**src/rtl/tl_ul_inflight_tracker.sv**
```systemverilog
// Passive TL-UL checker: tracks in-flight requests per source ID and reports
// protocol faults as a one-cycle pulse with a code, plus a sticky flag.
module tl_ul_inflight_tracker #(
    parameter int SRC_W      = 3,
    parameter int BEAT_BYTES = 4,
    parameter int MAX_SIZE   = 6,
    parameter int TIMEOUT    = 1024
) (
    input  logic             clock,
    input  logic             reset_n,
    input  logic             a_valid,
    input  logic             a_ready,
    input  logic [2:0]       a_opcode,
    input  logic [2:0]       a_size,
    input  logic [SRC_W-1:0] a_source,
    input  logic             d_valid,
    input  logic             d_ready,
    input  logic [2:0]       d_opcode,
    input  logic [2:0]       d_size,
    input  logic [SRC_W-1:0] d_source,
    output logic [SRC_W:0]   outstanding,
    output logic             err_valid,
    output logic [2:0]       err_code,
    output logic [SRC_W-1:0] err_source,
    output logic             err_sticky
);

    localparam int NSRC   = 1 << SRC_W;
    localparam int LOG2BB = $clog2(BEAT_BYTES);
    localparam int WD_W   = $clog2(TIMEOUT + 1);

    localparam logic [2:0] A_PUTFULL = 3'd0;
    localparam logic [2:0] A_PUTPART = 3'd1;
    localparam logic [2:0] A_GET     = 3'd4;
    localparam logic [2:0] D_ACKDATA = 3'd1;

    localparam logic [2:0] E_DUP     = 3'd1;
    localparam logic [2:0] E_UNEXP   = 3'd2;
    localparam logic [2:0] E_DMISM   = 3'd3;
    localparam logic [2:0] E_BADOP   = 3'd4;
    localparam logic [2:0] E_BURST   = 3'd5;
    localparam logic [2:0] E_TIMEOUT = 3'd6;

    // Number of beats after the first one for a transfer of 2**size bytes.
    function automatic logic [4:0] beats_m1(input logic [2:0] size);
        int n;
        if (int'(size) <= LOG2BB) n = 1;
        else                      n = 1 << (int'(size) - LOG2BB);
        return 5'(n - 1);
    endfunction

    function automatic logic a_legal(input logic [2:0] op, input logic [2:0] size);
        return ((op == A_PUTFULL) || (op == A_PUTPART) || (op == A_GET)) &&
               (int'(size) <= MAX_SIZE);
    endfunction

    function automatic logic [SRC_W:0] popcount(input logic [NSRC-1:0] v);
        logic [SRC_W:0] c;
        c = '0;
        for (int i = 0; i < NSRC; i++) c = c + {{SRC_W{1'b0}}, v[i]};
        return c;
    endfunction

    logic [NSRC-1:0]        valid_q,  valid_d;
    logic [NSRC-1:0]        exp_op_q, exp_op_d;
    logic [NSRC-1:0][2:0]   size_q,   size_d;
    logic [4:0]             a_cnt_q,  a_cnt_d;
    logic [SRC_W-1:0]       a_src_q,  a_src_d;
    logic [2:0]             a_op_q,   a_op_d;
    logic [2:0]             a_size_q, a_size_d;
    logic [4:0]             d_cnt_q,  d_cnt_d;
    logic [SRC_W-1:0]       d_src_q,  d_src_d;
    logic                   d_hit_q,  d_hit_d;
    logic [WD_W-1:0]        wd_q,     wd_d;
    logic [SRC_W:0]         outstanding_q, outstanding_d;
    logic                   err_valid_q;
    logic [2:0]             err_code_q, err_code_d;
    logic [SRC_W-1:0]       err_source_q, err_source_d;
    logic                   err_sticky_q;

    logic                   a_fire, d_fire;
    logic                   d_hit_now;
    logic [4:0]             d_first_cnt;
    logic [6:1]             fault;
    logic                   err_any;
    logic [SRC_W-1:0]       to_src;

    assign a_fire = a_valid & a_ready;
    assign d_fire = d_valid & d_ready;

    always_comb begin
        valid_d      = valid_q;
        exp_op_d     = exp_op_q;
        size_d       = size_q;
        a_cnt_d      = a_cnt_q;
        a_src_d      = a_src_q;
        a_op_d       = a_op_q;
        a_size_d     = a_size_q;
        d_cnt_d      = d_cnt_q;
        d_src_d      = d_src_q;
        d_hit_d      = d_hit_q;
        wd_d         = wd_q;
        fault        = '0;
        d_hit_now    = 1'b0;
        d_first_cnt  = '0;
        to_src       = '0;
        err_code_d   = err_code_q;
        err_source_d = err_source_q;

        // D channel is evaluated first so a retiring entry frees its slot
        // before a same-cycle A allocation looks at it.
        if (d_fire) begin
            if (d_cnt_q == 5'd0) begin
                d_hit_now   = valid_q[d_source];
                d_first_cnt = (d_opcode == D_ACKDATA) ? beats_m1(d_size) : 5'd0;
                if (!d_hit_now) begin
                    fault[2] = 1'b1;
                end else if ((d_opcode != {2'b00, exp_op_q[d_source]}) ||
                             (d_size != size_q[d_source])) begin
                    fault[3] = 1'b1;
                end
                d_cnt_d = d_first_cnt;
                d_src_d = d_source;
                d_hit_d = d_hit_now;
                if ((d_first_cnt == 5'd0) && d_hit_now) valid_d[d_source] = 1'b0;
            end else begin
                d_cnt_d = d_cnt_q - 5'd1;
                if ((d_cnt_q == 5'd1) && d_hit_q) valid_d[d_src_q] = 1'b0;
            end
        end

        if (a_fire) begin
            if (a_cnt_q != 5'd0) begin
                a_cnt_d = a_cnt_q - 5'd1;
                if ((a_source != a_src_q) || (a_opcode != a_op_q) || (a_size != a_size_q))
                    fault[5] = 1'b1;
            end else if (!a_legal(a_opcode, a_size)) begin
                fault[4] = 1'b1;
            end else begin
                // Burst is tracked even on a duplicate so trailing beats are not
                // misread as fresh requests.
                a_cnt_d  = (a_opcode == A_GET) ? 5'd0 : beats_m1(a_size);
                a_src_d  = a_source;
                a_op_d   = a_opcode;
                a_size_d = a_size;
                if (valid_d[a_source]) begin
                    fault[1] = 1'b1;
                end else begin
                    valid_d[a_source]  = 1'b1;
                    exp_op_d[a_source] = (a_opcode == A_GET);
                    size_d[a_source]   = a_size;
                end
            end
        end

        if (d_fire || (outstanding_q == '0)) begin
            wd_d = '0;
        end else if (wd_q == WD_W'(TIMEOUT - 1)) begin
            wd_d     = '0;
            fault[6] = 1'b1;
        end else begin
            wd_d = wd_q + WD_W'(1);
        end

        // Timeout is attributed to the lowest in-flight source.
        for (int i = NSRC - 1; i >= 0; i--) begin
            if (valid_q[i]) to_src = SRC_W'(i);
        end

        err_any = |fault;
        if (fault[1]) begin
            err_code_d   = E_DUP;
            err_source_d = a_source;
        end else if (fault[2]) begin
            err_code_d   = E_UNEXP;
            err_source_d = d_source;
        end else if (fault[3]) begin
            err_code_d   = E_DMISM;
            err_source_d = d_source;
        end else if (fault[4]) begin
            err_code_d   = E_BADOP;
            err_source_d = a_source;
        end else if (fault[5]) begin
            err_code_d   = E_BURST;
            err_source_d = a_source;
        end else if (fault[6]) begin
            err_code_d   = E_TIMEOUT;
            err_source_d = to_src;
        end

        outstanding_d = popcount(valid_d);
    end

    always_ff @(posedge clock or negedge reset_n) begin
        if (!reset_n) begin
            valid_q       <= '0;
            exp_op_q      <= '0;
            size_q        <= '0;
            a_cnt_q       <= '0;
            a_src_q       <= '0;
            a_op_q        <= '0;
            a_size_q      <= '0;
            d_cnt_q       <= '0;
            d_src_q       <= '0;
            d_hit_q       <= 1'b0;
            wd_q          <= '0;
            outstanding_q <= '0;
            err_valid_q   <= 1'b0;
            err_code_q    <= '0;
            err_source_q  <= '0;
            err_sticky_q  <= 1'b0;
        end else begin
            valid_q       <= valid_d;
            exp_op_q      <= exp_op_d;
            size_q        <= size_d;
            a_cnt_q       <= a_cnt_d;
            a_src_q       <= a_src_d;
            a_op_q        <= a_op_d;
            a_size_q      <= a_size_d;
            d_cnt_q       <= d_cnt_d;
            d_src_q       <= d_src_d;
            d_hit_q       <= d_hit_d;
            wd_q          <= wd_d;
            outstanding_q <= outstanding_d;
            err_valid_q   <= err_any;
            err_code_q    <= err_code_d;
            err_source_q  <= err_source_d;
            err_sticky_q  <= err_sticky_q | err_any;
        end
    end

    assign outstanding = outstanding_q;
    assign err_valid   = err_valid_q;
    assign err_code    = err_code_q;
    assign err_source  = err_source_q;
    assign err_sticky  = err_sticky_q;

endmodule
```
**config.mk**
```make
export PLATFORM = asap7
export DESIGN_NAME = tl_ul_inflight_tracker
export DESIGN_NICKNAME = d
export VERILOG_FILES = /design/src/rtl/tl_ul_inflight_tracker.sv
export SDC_FILE = /design/constraint.sdc
export NUM_CORES = 1
export LEC_CHECK = 0
export BUFFER_PORTS_ARGS = -buffer_cell BUFx2_ASAP7_75t_R
export CAP_MARGIN = 20
export CORE_UTILIZATION = 52
export CORNER = TC
export CTS_CLUSTER_DIAMETER = 25
export DETAILED_ROUTE_END_ITERATION = 12
export PLACE_DENSITY = 0.75
export RECOVER_POWER = 100
export SYNTH_ARGS = -nofsm -noshare
export SYNTH_HDL_FRONTEND = slang
export SYNTH_SLANG_ARGS = --single-unit
```
**constraint.sdc**
```tcl
# times in ps, capacitances in fF
create_clock -name clock -period 590 [get_ports clock]
set_clock_uncertainty 15 [all_clocks]
set_input_delay 29.5 -clock clock [delete_from_list [all_inputs] [get_ports clock]]
set_output_delay 29.5 -clock clock [all_outputs]
set_load 0.5 [all_outputs]
```
**asap7_excerpts/config.mk**
```make
# Some lines of asap7/config.mk
# A value set with ?= is a default, which the design's own settings replace.
export DONT_USE_CELLS          = *x1p*_ASAP7* *xp*_ASAP7*
export DONT_USE_CELLS          += SDF* ICG*
export MIN_ROUTING_LAYER       ?= M2
export MIN_CLK_ROUTING_LAYER   ?= M4
export MAX_ROUTING_LAYER       ?= M7
```
**asap7_excerpts/tech.lef**
```lef
# Some lines of asap7/lef/asap7_tech_1x_201209.lef
LAYER M2
  TYPE ROUTING ;
  DIRECTION HORIZONTAL ;
  WIDTH 0.018 ;
  PITCH 0.045 0.036 ;
END M2
LAYER M3
  TYPE ROUTING ;
  DIRECTION VERTICAL ;
  PITCH 0.036 ;
  WIDTH 0.018 ;
END M3
LAYER M4
  TYPE ROUTING ;
  DIRECTION HORIZONTAL ;
  PITCH 0.048 ;
  WIDTH 0.024 ;
END M4
LAYER M5
  TYPE ROUTING ;
  DIRECTION VERTICAL ;
  PITCH 0.048 ;
  WIDTH 0.024 ;
END M5
LAYER M6
  TYPE ROUTING ;
  DIRECTION HORIZONTAL ;
  PITCH 0.064 ;
  WIDTH 0.032 ;
END M6
LAYER M7
  TYPE ROUTING ;
  DIRECTION VERTICAL ;
  PITCH 0.064 ;
  WIDTH 0.032 ;
  TYPE ROUTING ;
  DIRECTION VERTICAL ;
END M7
# Some lines of asap7/lef/asap7sc7p5t_28_R_1x_220121a.lef
SITE asap7sc7p5t
  CLASS CORE ;
  SIZE 0.054 BY 0.270 ;
END asap7sc7p5t
```
**asap7_excerpts/setRC.tcl**
```tcl
# Some lines of asap7/setRC.tcl
# kohm/um and fF/um, for estimates until the routed wires are extracted.
set_layer_rc -layer M2 -resistance 4.62311E-02 -capacitance 1.84542E-01
set_layer_rc -layer M3 -resistance 3.63251E-02 -capacitance 1.53955E-01
set_layer_rc -layer M4 -resistance 2.03083E-02 -capacitance 1.89434E-01
set_layer_rc -layer M5 -resistance 1.93005E-02 -capacitance 1.71593E-01
set_layer_rc -layer M6 -resistance 1.18619E-02 -capacitance 1.76146E-01
set_layer_rc -layer M7 -resistance 1.25311E-02 -capacitance 1.47030E-01
set_wire_rc -signal -resistance 3.23151E-02 -capacitance 1.73323E-01
set_wire_rc -clock -resistance 5.13971E-02 -capacitance 1.44549E-01
```
**asap7_excerpts/cells.lib**
```liberty
/* An excerpt, not the whole library; the values are those that the flow read. Cells: for some kinds
   of gate, the type with the most instances after synthesis of the first run. It also covers part
   of the worst setup path after layout of the first run. Some of that path's arcs have their delay
   table, with only the index points near the path's slews and loads. Where several tables fit an
   arc's edges, the slowest sets its delay; tables that set no delay on this path are left out.
   Further tables are examples, with their first few index points only. Units and nominal
   conditions, the same in each file, are given once. Other cells, attributes and tables are
   omitted. */
/* asap7/lib/NLDM/asap7sc7p5t_AO_RVT_TT_nldm_211120.lib.gz */
library (asap7sc7p5t_AO_RVT_TT_nldm_211120) {
  delay_model : table_lookup;
  capacitive_load_unit (1,ff);
  leakage_power_unit : "1pW";
  time_unit : "1ps";
  voltage_unit : "1V";
  input_threshold_pct_fall : 50;
  input_threshold_pct_rise : 50;
  nom_temperature : 25;
  nom_voltage : 0.7;
  output_threshold_pct_fall : 50;
  output_threshold_pct_rise : 50;
  slew_lower_threshold_pct_fall : 10;
  slew_lower_threshold_pct_rise : 10;
  slew_upper_threshold_pct_fall : 90;
  slew_upper_threshold_pct_rise : 90;
  operating_conditions (PVT_0P7V_25C) {
    process : 1;
    temperature : 25;
    voltage : 0.7;
  }
  cell (AO21x1_ASAP7_75t_R) {
    area : 0.08748;
    leakage_power () {
      value : 121.333;
    }
    pin (Y) {
      direction : output;
      function : "(A1 * A2) + (B)";
      max_capacitance : 46.08;
    }
    pin (A1) {
      direction : input;
      capacitance : 0.556025;
    }
    pin (A2) {
      direction : input;
      capacitance : 0.57002;
    }
    pin (B) {
      direction : input;
      capacitance : 0.570737;
    }
  }
}
/* asap7/lib/NLDM/asap7sc7p5t_INVBUF_RVT_TT_nldm_220122.lib.gz */
library (asap7sc7p5t_INVBUF_RVT_TT_nldm_211120) {
  lu_table_template (delay_template_7x7_x1) {
    variable_1 : input_net_transition;
    variable_2 : total_output_net_capacitance;
  }
  cell (INVx1_ASAP7_75t_R) {
    area : 0.04374;
    leakage_power () {
      value : 51.1588;
    }
    pin (Y) {
      direction : output;
      function : "!A";
      max_capacitance : 46.08;
      timing () {
        related_pin : "A";
        timing_sense : negative_unate;
        timing_type : combinational;
        cell_fall (delay_template_7x7_x1) {
          index_1 ("20, 40, 80");
          index_2 ("0.72, 1.44, 2.88, 5.76");
          values ( \
            "10.1061, 13.3743, 18.4017, 27.697", \
            "13.269, 17.8226, 24.5832, 35.049", \
            "17.3575, 23.7179, 33.1966, 47.1425" \
          );
        }
      }
    }
    pin (A) {
      direction : input;
      capacitance : 0.619928;
    }
  }
}
/* asap7/lib/NLDM/asap7sc7p5t_SEQ_RVT_TT_nldm_220123.lib */
library (asap7sc7p5t_SEQ_RVT_TT_nldm_220123) {
  lu_table_template (delay_template_7x7) {
    variable_1 : input_net_transition;
    variable_2 : total_output_net_capacitance;
  }
  power_lut_template (passive_power_template_7x1) {
    variable_1 : input_transition_time;
  }
  cell (DFFASRHQNx1_ASAP7_75t_R) {
    area : 0.37908;
    leakage_power () {
      value : 288.555;
    }
    pin (QN) {
      direction : output;
      function : "IQN";
      max_capacitance : 46.08;
      timing () {
        related_pin : "CLK";
        timing_sense : non_unate;
        timing_type : rising_edge;
        cell_rise (delay_template_7x7) {
          index_1 ("10, 20, 40");
          index_2 ("1.44, 2.88");
          values ( \
            "58.1956, 66.7304", \
            "61.5683, 70.0939", \
            "67.1315, 75.668" \
          );
        }
      }
    }
    pin (CLK) {
      direction : input;
      capacitance : 0.462899;
      internal_power () {
        when : "(!D * !RESETN * !SETN * !QN)";
        rise_power (passive_power_template_7x1) {
          index_1 ("5, 10, 20");
          values ( \
            "0.267014, 0.264108, 0.259228" \
          );
        }
      }
    }
    pin (D) {
      direction : input;
      capacitance : 0.561679;
    }
    pin (RESETN) {
      direction : input;
      capacitance : 0.73979;
    }
    pin (SETN) {
      direction : input;
      capacitance : 1.07945;
    }
    ff (IQN,IQNN) {
      clear : "!SETN";
      clocked_on : "CLK";
      next_state : "!D";
      preset : "!RESETN";
    }
  }
}
/* asap7/lib/NLDM/asap7sc7p5t_SIMPLE_RVT_TT_nldm_211120.lib.gz */
library (asap7sc7p5t_SIMPLE_RVT_TT_nldm_211120) {
  lu_table_template (delay_template_7x7_x1) {
    variable_1 : input_net_transition;
    variable_2 : total_output_net_capacitance;
  }
  cell (FAx1_ASAP7_75t_R) {
    area : 0.20412;
    pin (CON) {
      direction : output;
      function : "(!A * !B) + (!A * !CI) + (!B * !CI)";
      max_capacitance : 46.08;
    }
    pin (SN) {
      direction : output;
      function : "(A * B * !CI) + (A * !B * CI) + (!A * B * CI) + (!A * !B * !CI)";
      max_capacitance : 46.08;
      timing () {
        related_pin : "CI";
        timing_sense : positive_unate;
        timing_type : combinational;
        when : "(!A * B)";
        cell_fall (delay_template_7x7_x1) {
          index_1 ("10, 20");
          index_2 ("0.72, 1.44");
          values ( \
            "38.0219, 51.8179", \
            "40.9192, 54.6979" \
          );
        }
      }
    }
    pin (A) {
      direction : input;
      capacitance : 1.82696;
    }
    pin (B) {
      direction : input;
      capacitance : 1.99671;
    }
    pin (CI) {
      direction : input;
      capacitance : 1.49446;
    }
  }
  cell (NAND2x1_ASAP7_75t_R) {
    area : 0.08748;
    leakage_power () {
      value : 91.2355;
    }
    pin (Y) {
      direction : output;
      function : "(!A) + (!B)";
      max_capacitance : 46.08;
    }
    pin (A) {
      direction : input;
      capacitance : 0.990183;
    }
    pin (B) {
      direction : input;
      capacitance : 0.990331;
    }
  }
  cell (NAND3x2_ASAP7_75t_R) {
    area : 0.2916;
    pin (Y) {
      direction : output;
      function : "(!A) + (!B) + (!C)";
      max_capacitance : 92.16;
      timing () {
        related_pin : "A";
        timing_sense : negative_unate;
        timing_type : combinational;
        cell_fall (delay_template_7x7_x1) {
          index_1 ("10, 20, 40");
          index_2 ("1.44, 2.88");
          values ( \
            "8.77573, 10.8631", \
            "10.8666, 13.6165", \
            "13.4345, 17.1757" \
          );
        }
      }
    }
    pin (A) {
      direction : input;
      capacitance : 2.64384;
    }
    pin (B) {
      direction : input;
      capacitance : 2.58437;
    }
    pin (C) {
      direction : input;
      capacitance : 2.38467;
    }
  }
  cell (OR4x1_ASAP7_75t_R) {
    area : 0.10206;
    pin (Y) {
      direction : output;
      function : "(A) + (B) + (C) + (D)";
      max_capacitance : 46.08;
      timing () {
        related_pin : "B";
        timing_sense : positive_unate;
        timing_type : combinational;
        cell_rise (delay_template_7x7_x1) {
          index_1 ("20, 40");
          index_2 ("0.72, 1.44");
          values ( \
            "18.8285, 21.9041", \
            "23.0818, 26.1959" \
          );
        }
      }
    }
    pin (A) {
      direction : input;
      capacitance : 0.596175;
    }
    pin (B) {
      direction : input;
      capacitance : 0.551855;
    }
    pin (C) {
      direction : input;
      capacitance : 0.547777;
    }
    pin (D) {
      direction : input;
      capacitance : 0.567232;
    }
  }
}
```
## The excerpt's cells in the synthesized netlist of the first run

Cells by type:

| library cell | count | total area (um2) |
|---|---|---|
| DFFASRHQNx1 | 86 | 32.601 |
| NAND2x1 | 68 | 5.949 |
| INVx1 | 55 | 2.406 |
| AO21x1 | 50 | 4.374 |
| OR4x1 | 12 | 1.225 |
| FAx1 | 4 | 0.816 |
| NAND3x2 | 1 | 0.292 |
| types not in the excerpt (35) | 300 | 31.945 |
| total | 576 | 79.607 |

## Worst setup path after layout of the first run, arc by arc

With extracted wires. A load is pins plus wire; the timer also models wire resistance, so a delay can differ from the table's value at that load.

| launch | value |
|---|---|
| path type | reg-to-reg |
| clock arrival at the launching flip-flop | 66.1 ps |

Arc by arc:

| library cell | pins | edges | wire delay to the input (ps) | input slew (ps) | load capacitance (fF) | cell delay (ps) |
|---|---|---|---|---|---|---|
| DFFASRHQNx1 | CLK -> QN | rise -> rise | 0.0 | 27.4 | 2.62 | 70.5 |
| AND4x2 | D -> Y | rise -> rise | 0.3 | 37.4 | 5.48 | 52.0 |
| BUFx3 | A -> Y | rise -> rise | 0.7 | 35.7 | 1.24 | 24.1 |
| AND4x1 | C -> Y | rise -> rise | 0.1 | 9.0 | 2.14 | 37.3 |
| OR4x1 | B -> Y | rise -> rise | 0.4 | 28.1 | 0.66 | 20.3 |
| AO21x1 | B -> Y | rise -> rise | 0.1 | 9.8 | 0.53 | 14.6 |
| OA211x2 | B -> Y | rise -> rise | 0.0 | 9.4 | 3.47 | 33.5 |
| NAND3x2 | A -> Y | rise -> fall | 0.2 | 23.6 | 2.02 | 12.5 |
| OR4x1 | A -> Y | fall -> fall | 0.1 | 15.4 | 2.97 | 44.6 |
| NAND2x2 | B -> Y | fall -> rise | 0.3 | 30.1 | 2.76 | 19.4 |
| FAx1 | B -> CON | rise -> fall | 0.2 | 21.1 | 0.66 | 20.4 |
| FAx1 | CON -> SN | fall -> rise | 0.0 | 31.5 | 0.70 | 19.3 |
| INVx1 | A -> Y | rise -> fall | 0.0 | 40.7 | 1.60 | 18.6 |
| FAx1 | CI -> CON | fall -> rise | 0.1 | 20.8 | 0.70 | 23.2 |
| INVx1 | A -> Y | rise -> fall | 0.0 | 35.4 | 1.58 | 17.4 |
| FAx1 | CI -> SN | fall -> fall | 0.1 | 19.3 | 1.35 | 52.6 |
| OR2x2 | A -> Y | fall -> fall | 0.1 | 45.4 | 1.86 | 33.8 |
| AO21x1 | B -> Y | fall -> fall | 0.2 | 13.8 | 1.13 | 24.7 |
| AOI21x1 | A2 -> Y | fall -> rise | 0.1 | 13.7 | 0.77 | 12.7 |

| end of the path | value |
|---|---|
| arrival | 620.9 ps |
| required time | 622.1 ps |
| slack | 1.2 ps |

==> results of run 1 <==
## worst max-delay path, cell delays in order (launching register included)
cell and delay [ps]:
DFFASRHQNx1 70, AND4x2 52, BUFx3 24, AND4x1 37, OR4x1 20, AO21x1 15
OA211x2 33, NAND3x2 12, OR4x1 45, NAND2x2 19, FAx1 40, INVx1 19
FAx1 23, INVx1 17, FAx1 53, OR2x2 34, AO21x1 25, AOI21x1 13
## cells by family after synthesis
kind of cell / count (synthesis)
AO/OA/AOI/OAI: 156
XOR/XNOR: 12
adder cells (fa/ha/maj): 4
buffers and inverters: 83
flip-flops: 86
other: 1
AND/OR/NAND/NOR: 234
## stage by stage
stage / hold WS, ps / TNS, ps / cell area [sq um]
after floorplan: -6.66 / -31.7 / 83.5
after global placement: 40.7 / 0 / 90.0
after detailed placement: 41.0 / -1.83 / 90.0
after CTS: 0.200 / 0 / 94.2
after global routing: 0.197 / -31.1 / 94.4
final: 1.84 / 0 / 94.4
## synth_stat cells, types with 2 or more instances
cell / instances
INVx1: 55
NOR2x1: 30
OR3x1: 20
OAI21x1: 18
AO211x2: 2
AND5x1: 3
FAx1: 4
BUFx6f: 3
AND5x2: 2
NOR3x1: 3
NAND2x1: 68
OA211x2: 11
AOI211x1: 5
AO21x1: 50
BUFx3: 6
OA22x2: 3
AOI21x1: 16
DFFASRHQNx1: 86
BUFx2: 18
OR5x1: 7
AND4x1: 11
XNOR2x2: 10
OA21x2: 38
AND3x1: 36
OR2x2: 14
OR4x1: 12
AND2x2: 22
AO221x1: 2
OA31x2: 4
AO32x1: 4
XOR2x2: 2
## routing by layer
| metal | GRT usage (%) | wire (um) |
|---|---|---|
| M7 | 0 | 0 |
| M6 | 0 | 0 |
| M5 | 3.07 | 49 |
| M4 | 1.87 | 156 |
| M3 | 21.3 | 865 |
| M2 | 22.6 | 601 |
## sequential cells by signal, indices dropped and copies added (netlist names), 3 cells and up
signal,flops
a_cnt_q,5
a_size_q,3
wd_q,11
valid_q,8
d_src_q,3
err_code,3
a_src_q,3
err_source,3
exp_op_q,8
d_cnt_q,5
size_q,24
outstanding,4
a_op_q,3
## area by class of cell
cell class / count / area [sq um] / area share [%]
timing repair buffer: 104 / 8.27 / 8.76
inverter: 56 / 2.46 / 2.61
clock buffer: 10 / 1.12 / 1.19
sequential: 86 / 32.6 / 34.5
tap: 90 / 2.62 / 2.78
multi-input combinational: 406 / 42.3 / 44.8
clock inverter: 6 / 1.24 / 1.31
tie: 86 / 3.76 / 3.98
## power breakdown
part | internal, uW | switching (uW)
sequential | 210 | 36.9
combinational | 173 | 158
clock | 41.0 | 66.0
## worst min path at each step
stage	end	slack [ps]	cells past startpoint
detailed placement	size_q[12]	41	1
finish	exp_op_q[7]	2	4
global placement	size_q[12]	41	1
floorplan	a_cnt_q[0]	-7	0
global route	d_src_q[1]	0.2	3
CTS	exp_op_q[7]	0.2	4
## timing repair
action,4_1_cts,5_1_grt
hold buffers,24,1
pin swaps,3,4
endpoints found under the setup margin,1,3
hold endpoints to repair,57,1
setup buffers,1,2
==> out/results.tsv, run 1 <==
metric	value	unit
number of synthesized register bits	86	
Gate Count Post-Synth	576	
Reg clk slew, reported paths	29	ps
Placement Rows	45	
top_reg_cell synth	DFFASRHQNx1	
worst skew pair latency	67	ps
Initial Util	53.2	%
Fillers	815	
worst min path class	primary input to flop	
Compound-Gate Fraction of Synth Area	21.8	%
largest net degree at the start of global routing	58	
fin cells	844	
Worst Path Max Fanout	6	
Slew @ Worst Pin	257	ps
core area	150	sq um
Total GRT Usage	10.0	%
placed cells	800	
total power	685	uW
die area	207	sq um
reg2reg path depth	17	
final net count	777	
total gr overflow	0	
Pwr Density	7250	nW/um^2
LEAKAGE	0.0700	uW
Final period util	99.8	%
H-tree Lvls	3	
Die Wd	14.4	um
Ports	36	
yosys warns	1	
pre-CTS setup slack	-1.83	ps
CP Launch Type	flop	
Root Driver	BUFx4	
post-route ant nets	0	
Synth Cell Area	79.6	sq um
R2R Path End	outstanding[2]	
RSZ-0062 raised after global routing	yes	
Post-route DRC	0	
crit path DAT	621	ps
CTS tree	built	
flop-to-flop setup slack	1	ps
fin crit period	589	ps
worst vdd ir	1900	uV
max_slew headroom	19.7	%
fin. max-slew vios	0	
WL per Instance	1.98	um
final hold vios	0	
synthesis-to-finish area growth	18.6	%
initial DRC count	143	
leading area contributor after synthesis	DFFASRHQNx1	
Worst setup EP type	flop	
outcome	finished clean	
number of global-route vias before repair	5559	
Crit. Startpoint	d_cnt_q[3]	
sequential-to-total area share from yosys stat	41.0	%
post-synthesis adder-cell area fraction	1.03	%
clock sink count	86	
main combinational cell family by area after synthesis	simple AND/OR/NAND/NOR gates	
final setup violation count	0	
synth top area cells	DFFASRHQNx1 41%, NAND2x1 7.5%, AO21x1 5.5%	
Chip Height	14.4	um
Hold Crit Start	a_opcode[1]	
post-layout util	63.1	%
diode count	0	
CP Class	flop to flop	
Simple-Gate Fraction of Synth Area	27.8	%
PostCTS Resize Cnt	0	
post-DP HPWL	1260	um
area share of the largest cell type after synthesis	41.0	%
CTS Buf Count	9	
maximum clock rate	1700	MHz
worst r2r src	d_cnt_q[3]	
Final GP Congestion	0.586	
maxcap violations	0	
commonest non-fill, non-tap cells in the layout	86 x DFFASRHQNx1, 86 x TIEHIx1, 66 x NAND2x1	
CTS max path bufs	2	
Avg Inst Size Synth	0.138	sq um
I/O Buffers	35	
layout cell share with drive strength beyond 1	31.4	%
via count	6013	
Final Worst Setup Slack	1.19	ps
Yosys cell types	42	
mean number of vias per cell	7.12	
drt first pass iters	3	
XOR/XNOR share of the synthesized area	2.42	%
asr flop ratio synth	100	%
Worst Path Required	622	ps
global-route wire length before repair	2690	um
crit path to	outstanding[2]	
routed wire length	1670	um
(Power assumes the default switching activity.)
==> inputs of run 2 (changes only) <==
--- a/config.mk
+++ b/config.mk
@@ -13,6 +13,7 @@
 export DETAILED_ROUTE_END_ITERATION = 12
 export PLACE_DENSITY = 0.75
 export RECOVER_POWER = 100
+export REMOVE_ABC_BUFFERS = 1
 export SYNTH_ARGS = -nofsm -noshare
 export SYNTH_HDL_FRONTEND = slang
 export SYNTH_SLANG_ARGS = --single-unit
==> run 2 against run 1 <==
The flow now finishes with violations (max-slew violations, negative setup slack). Wire length decreased by 0.24%. Global-route usage about the same. Sequential cell count is the same. Critical path type unchanged. Largest power group unchanged. Highest routed layer unchanged.
==> out/results.tsv, run 2 (synthesis gave the netlist of run 1 again) <==
metric	value	unit	change
Worst Path Max Fanout	7		+1
global-route wire length before repair	2710	um	+0.74%
Initial Util	53.2	%	unchanged
slowest library cell on the worst path	DFFASRHQNx1		
clock sink count	86		unchanged
drt first pass iters	4		+1
Final Worst Setup Slack	-12.9	ps	-14.1 ps
core area	150	sq um	unchanged
Final GP Congestion	0.618		+5.4%
Final period util	102	%	+2.4 points
Slew @ Worst Pin	377	ps	+120 ps
Slowest Stage Delay on Critical Path	70	ps	about the same
Ports	36		unchanged
crit path cell chain	AND4x2, NAND2x2, OR5x1, AO32x1, AOI211x1, NAND3x2, OR4x1, NAND2x1, FAx1, INVx1, FAx1, INVx1, FAx1, OR2x2, AO21x1, AOI21x1		
dpl cell area	90.3	sq um	+0.39%
largest registers	size_q: 24 flops, wd_q: 11 flops		
routed wire length	1670	um	-0.24%
Fin Hold WS	5.15	ps	+3.31 ps
fin cells	847		+0.36%
diode count	0		unchanged
RSZ-0062 raised after global routing	yes		
number of global-route vias before repair	5588		+0.52%
CTS tree	built		
WL M2	606	um	+0.83%
synthesis-to-finish area growth	18.4	%	
final hold vios	0		unchanged
worst min path class	primary input to flop		
setup TNS	-12.9	ps	-12.9 ps
Reg clk slew, reported paths	26	ps	-3 ps
CTS max path bufs	2		unchanged
via count	5965		-0.80%
M4 wire len	144	um	-7.7%
failing checks	max-slew violations, negative setup slack		
worst skew pair latency	66	ps	about the same
Root Driver	BUFx4		
H-tree Lvls	3		unchanged
I/O Buffers	35		unchanged
maxcap violations	0		unchanged
fin. max-slew vios	87		+87
critical path's top delay family	simple AND/OR/NAND/NOR gates		
total gr overflow	0		unchanged
layout cell share with drive strength beyond 1	31.4	%	about the same
Largest register FFs	24		unchanged
post-route ant nets	0		unchanged
commonest non-fill, non-tap cells in the layout	86 x DFFASRHQNx1, 86 x TIEHIx1, 68 x NAND2x1		
final net count	780		+0.39%
CP dominant cell by count	FAx1		
CP Launch Type	flop		
die area	207	sq um	unchanged
M3 WL post-DR	865	um	unchanged
placed cells	804		+0.50%
crit path DAT	634	ps	+13 ps
Pwr Density	7420	nW/um^2	+2.3%
worst vdd ir	1870	uV	-1.7%
CTS Buf Count	9		unchanged
largest net degree at the start of global routing	87		+50%
Total GRT Usage	10.1	%	+0.024 points
outcome	complete, but fails checks		
post-DP HPWL	1240	um	-1.3%
Finished Cell Area	94.2	sq um	-0.20%
Buffers & Inverters on Critical Path	2		-1
initial DRC count	115		-20%
Worst setup EP type	flop		
CP Class	flop to flop		
Placement Rows	45		unchanged
Largest Register	size_q		
Post-route DRC	0		unchanged
LEAKAGE	0.0706	uW	+0.90%
mean number of vias per cell	7.04		-1.1%
final setup violation count	1		+1
maximum clock rate	1660	MHz	-2.3%
max_slew headroom	-17.9	%	-38 points
fin crit period	603	ps	+14.1 ps
Fillers	785		-3.7%
Chip Height	14.4	um	unchanged
Die Wd	14.4	um	unchanged
WL per Instance	1.97	um	-0.59%
Worst Path Required	621	ps	about the same
post-layout util	63.0	%	-0.13 points
run 2: changes by cell type in the layout (fill, tap and decap cells not counted), sizes merged:
cell,change
CKINVDC,-3
BUF,+6
run 2: per-stage QoR:
step | setup WS [ps] | total power [uW]
floorplan | -70.3 | 487
global placement | 3.92 | 572
detailed placement | -13.7 | 578
CTS | -2.74 | 698
global route | -30.2 | 725
finish | -12.9 | 699
run 2: final timing paths:
path	from	endpoint	slack [ps]	cells past startpoint
hold / removal	d_source[1]	d_src_q[1]	5	3
max in group asynchronous	reset_n	wd_q[7]	414	4
hold reg to reg	err_sticky	err_sticky	41	1
min in group asynchronous	reset_n	size_q[13]	76	4
setup / recovery	d_cnt_q[1]	outstanding[2]	-13	16
setup reg to reg	d_cnt_q[1]	outstanding[2]	-13	16
run 2: where the power goes:
part	total (uW)	switching, uW	leakage, uW	internal, uW
sequential	245	34.2	0.0158	210
combinational	338	162	0.0523	177
clock	116	60.6	0.00250	55.6
total	699	257	0.0706	443
run 2: repair_timing:
action / 4_1_cts / 5_1_grt
setup buffers: 4 / 1
pin swaps: 8 / 6
endpoints found under the setup margin: 2 / 3
gates resized for setup: 0 / 0
hold buffers: 21 / 2
hold endpoints to repair: 104 / 3
run 2: worst register-to-register path, stage by stage, from the launching register on:
cell and delay [ps]:
DFFASRHQNx1 70, AND4x2 55, NAND2x2 17, OR5x1 43, AO32x1 36, AOI211x1 32
NAND3x2 18, OR4x1 44, NAND2x1 24, FAx1 43, INVx1 19, FAx1 23
INVx1 19, FAx1 54, OR2x2 33, AO21x1 25, AOI21x1 14
run 2: cell type report:
cell class / instances / area [sq um] / share of cell area [%]
clock buffers: 13 / 1.68 / 1.78
clock inverters: 3 / 0.277 / 0.294
inverters: 56 / 2.46 / 2.61
multi-input cells: 406 / 42.2 / 44.8
flip-flops and latches: 86 / 32.6 / 34.6
well taps: 90 / 2.62 / 2.79
tie cells: 86 / 3.76 / 3.99
repair buffers: 107 / 8.60 / 9.13
run 2: routing by layer:
layer / track usage [%] / up-vias / part of all wire [%]
M4: 2.00 / 54 / 8.6
M7: 0 / - / 0
M1: - / 2249 / -
M3: 21.2 / 371 / 52
M6: 0 / 0 / 0
M5: 3.07 / 0 / 3.1
M2: 22.7 / 3291 / 36
==> inputs of run 3 (changes only) <==
--- a/config.mk
+++ b/config.mk
@@ -7,11 +7,11 @@
 export LEC_CHECK = 0
 export BUFFER_PORTS_ARGS = -buffer_cell BUFx2_ASAP7_75t_R
 export CAP_MARGIN = 20
-export CORE_UTILIZATION = 52
+export CORE_UTILIZATION = 30
 export CORNER = TC
 export CTS_CLUSTER_DIAMETER = 25
 export DETAILED_ROUTE_END_ITERATION = 12
-export PLACE_DENSITY = 0.75
+export PLACE_DENSITY = 0.5
 export RECOVER_POWER = 100
 export REMOVE_ABC_BUFFERS = 1
 export SYNTH_ARGS = -nofsm -noshare
==> run 3 against run 2 <==
Design area increased by 0.65%. Worst hold slack got worse by 7.6 ps. Cell count increased by 3.7%. Wire length increased by 13%. Critical endpoint unchanged. The flow finishes with violations (negative hold slack). First-iteration DRC count increased by 19%. Via count increased by 0.72%. Clock power decreased by 13%. Register-to-register slack improved by 13 ps. Global-route usage decreased by 3.2 points.
==> out/results.tsv, run 3 (synthesis gave the netlist of run 1 again) <==
metric	value	unit	change
failing checks	negative hold slack		
routed wire length	1880	um	+13%
Die Wd	18.3	um	+27%
Ports	36		unchanged
H-tree Lvls	3		unchanged
Initial Util	30.2	%	-23 points
largest registers	size_q: 24 flops, wd_q: 11 flops		
Chip Height	18.3	um	+27%
LEAKAGE	0.0699	uW	-1.0%
post-route ant nets	0		unchanged
Final Worst Setup Slack	0.257	ps	+13.2 ps
mean number of vias per cell	6.84		-2.8%
Placement Rows	60		+33%
pre-CTS setup slack	-4.82	ps	+8.89 ps
initial DRC count	137		+19%
Slew @ Worst Pin	230	ps	-148 ps
Worst setup EP type	flop		
Post-route DRC	0		unchanged
CP Class	flop to flop		
total gr overflow	0		unchanged
CTS max path bufs	2		unchanged
final net count	783		+0.38%
via count	6008		+0.72%
maximum clock rate	1700	MHz	+2.2%
fin crit period	590	ps	-13.2 ps
clock sink count	86		unchanged
M3 Use GR	14.3	%	-7.0 points
grt M4 use	1.91	%	-0.085 points
max_slew headroom	28.2	%	+46 points
core area	263	sq um	+76%
post-DP HPWL	1420	um	+14%
final hold vios	9		+9
layout cell share with drive strength beyond 1	31.5	%	+0.090 points
outcome	complete, but fails checks		
CTS tree	built		
diode count	0		unchanged
global-route wire length before repair	2980	um	+9.9%
PostCTS Resize Cnt	0		unchanged
GRT M2 Usage	15.9	%	-6.7 points
Largest Register	size_q		
die area	334	sq um	+62%
largest net degree at the start of global routing	49		-44%
CP Launch Type	flop		
multi-input logic area	42.2	sq um	unchanged
worst min path class	primary input to asynchronous set/reset pin		
Worst Path Required	622	ps	about the same
Reg clk slew, reported paths	27	ps	about the same
synthesis-to-finish area growth	19.1	%	
crit path DAT	622	ps	-12 ps
final setup violation count	0		-1
Total GRT Usage	6.91	%	-3.2 points
Fillers	1300		+66%
I/O Buffers	35		unchanged
commonest non-fill, non-tap cells in the layout	86 x DFFASRHQNx1, 86 x TIEHIx1, 68 x NAND2x1		
total power	687	uW	-1.7%
Seq. cell area	32.6	sq um	unchanged
Largest register FFs	24		unchanged
worst skew pair latency	66	ps	about the same
maxcap violations	0		unchanged
fin. max-slew vios	0		-100%
number of global-route vias before repair	5687		+1.8%
Final GP Congestion	0.575		-6.8%
RSZ-0062 raised after global routing	yes		
WL per Instance	2.14	um	+8.7%
drt first pass iters	3		-1
worst vdd ir	5070	uV	+170%
Pwr Density	7240	nW/um^2	-2.4%
Root Driver	BUFx4		
Fin Hold WS	-2.42	ps	-7.58 ps
CTS Buf Count	9		unchanged
GRT Max-Usage Layer	M2		
Final period util	100	%	-2.2 points
Worst Path Max Fanout	6		-1
[run 3: changes by cell type in the layout (fill, tap and decap cells not counted), sizes merged]
cell,change
BUF,+1
[run 3: worst paths after layout]
kind | end | depth (start not counted) | startpoint | slack [ps]
max | outstanding[2] | 16 | d_cnt_q[3] | 0.3
min | size_q[14] | 2 | reset_n | -2
max reg2reg | outstanding[2] | 16 | d_cnt_q[3] | 0.3
min reg2reg | err_sticky | 1 | err_sticky | 41
max in group asynchronous | err_code[2] | 3 | reset_n | 398
min in group clock | d_src_q[1] | 3 | d_source[1] | 3
[run 3: repair_timing]
action / in CTS / in global routing
hold buffers: 18 / 3
setup buffers: 1 / 0
endpoints found under the setup margin: 1 / 3
pin swaps: 8 / 5
hold endpoints to repair: 62 / 9
[run 3: report_power, final]
part | leakage (uW) | switching [uW] | internal (uW)
Combinational | 0.0522 | 163 | 179
Clock | 0.00183 | 60.1 | 41.3
Sequential | 0.0158 | 33.6 | 210
[run 3: layout make-up]
cell class                 instances  share of cell area (%)
multi-input combinational        406                    44.5
sequential                        86                    34.4
timing repair buffer             110                    9.25
tie                               86                    3.97
tap                              120                    3.69
inverter                          56                    2.60
clock buffer                      11                    1.34
clock inverter                     3                   0.261
[run 3: metrics by stage]
stage	cell area [sq um]	hold slack (ps)	utilization (%)	setup TNS [ps]	cells
2_1_floorplan	81.1	-6.66	-	-159	634
3_3_place_gp	91.8	41.0	34.9	0	842
3_5_place_dp	91.8	40.6	34.9	-4.82	842
4_1_cts	94.7	0.179	36.0	-0.00761	875
5_1_grt	94.8	0.193	36.0	-50.9	878
6_report	94.8	-2.42	36.0	0	878
[run 3: metal layers]
layer,wire length [um],up-vias
M6,0,0
M5,48,0
M4,109,43
M7,0,-
M2,777,3435
M1,-,2253
M3,945,277
[run 3: critical path, stage by stage, from the launching register on]
cell and delay, ps:
DFFASRHQNx1 71, AND4x2 53, NAND2x2 15, OR4x1 43, OA211x2 34, AOI211x1 31, NAND3x2 17, OR4x1 43
NAND2x1 22, FAx1 43, INVx1 19, FAx1 19, INVx1 19, FAx1 54, OR2x2 33, AO21x1 25
AOI21x1 12
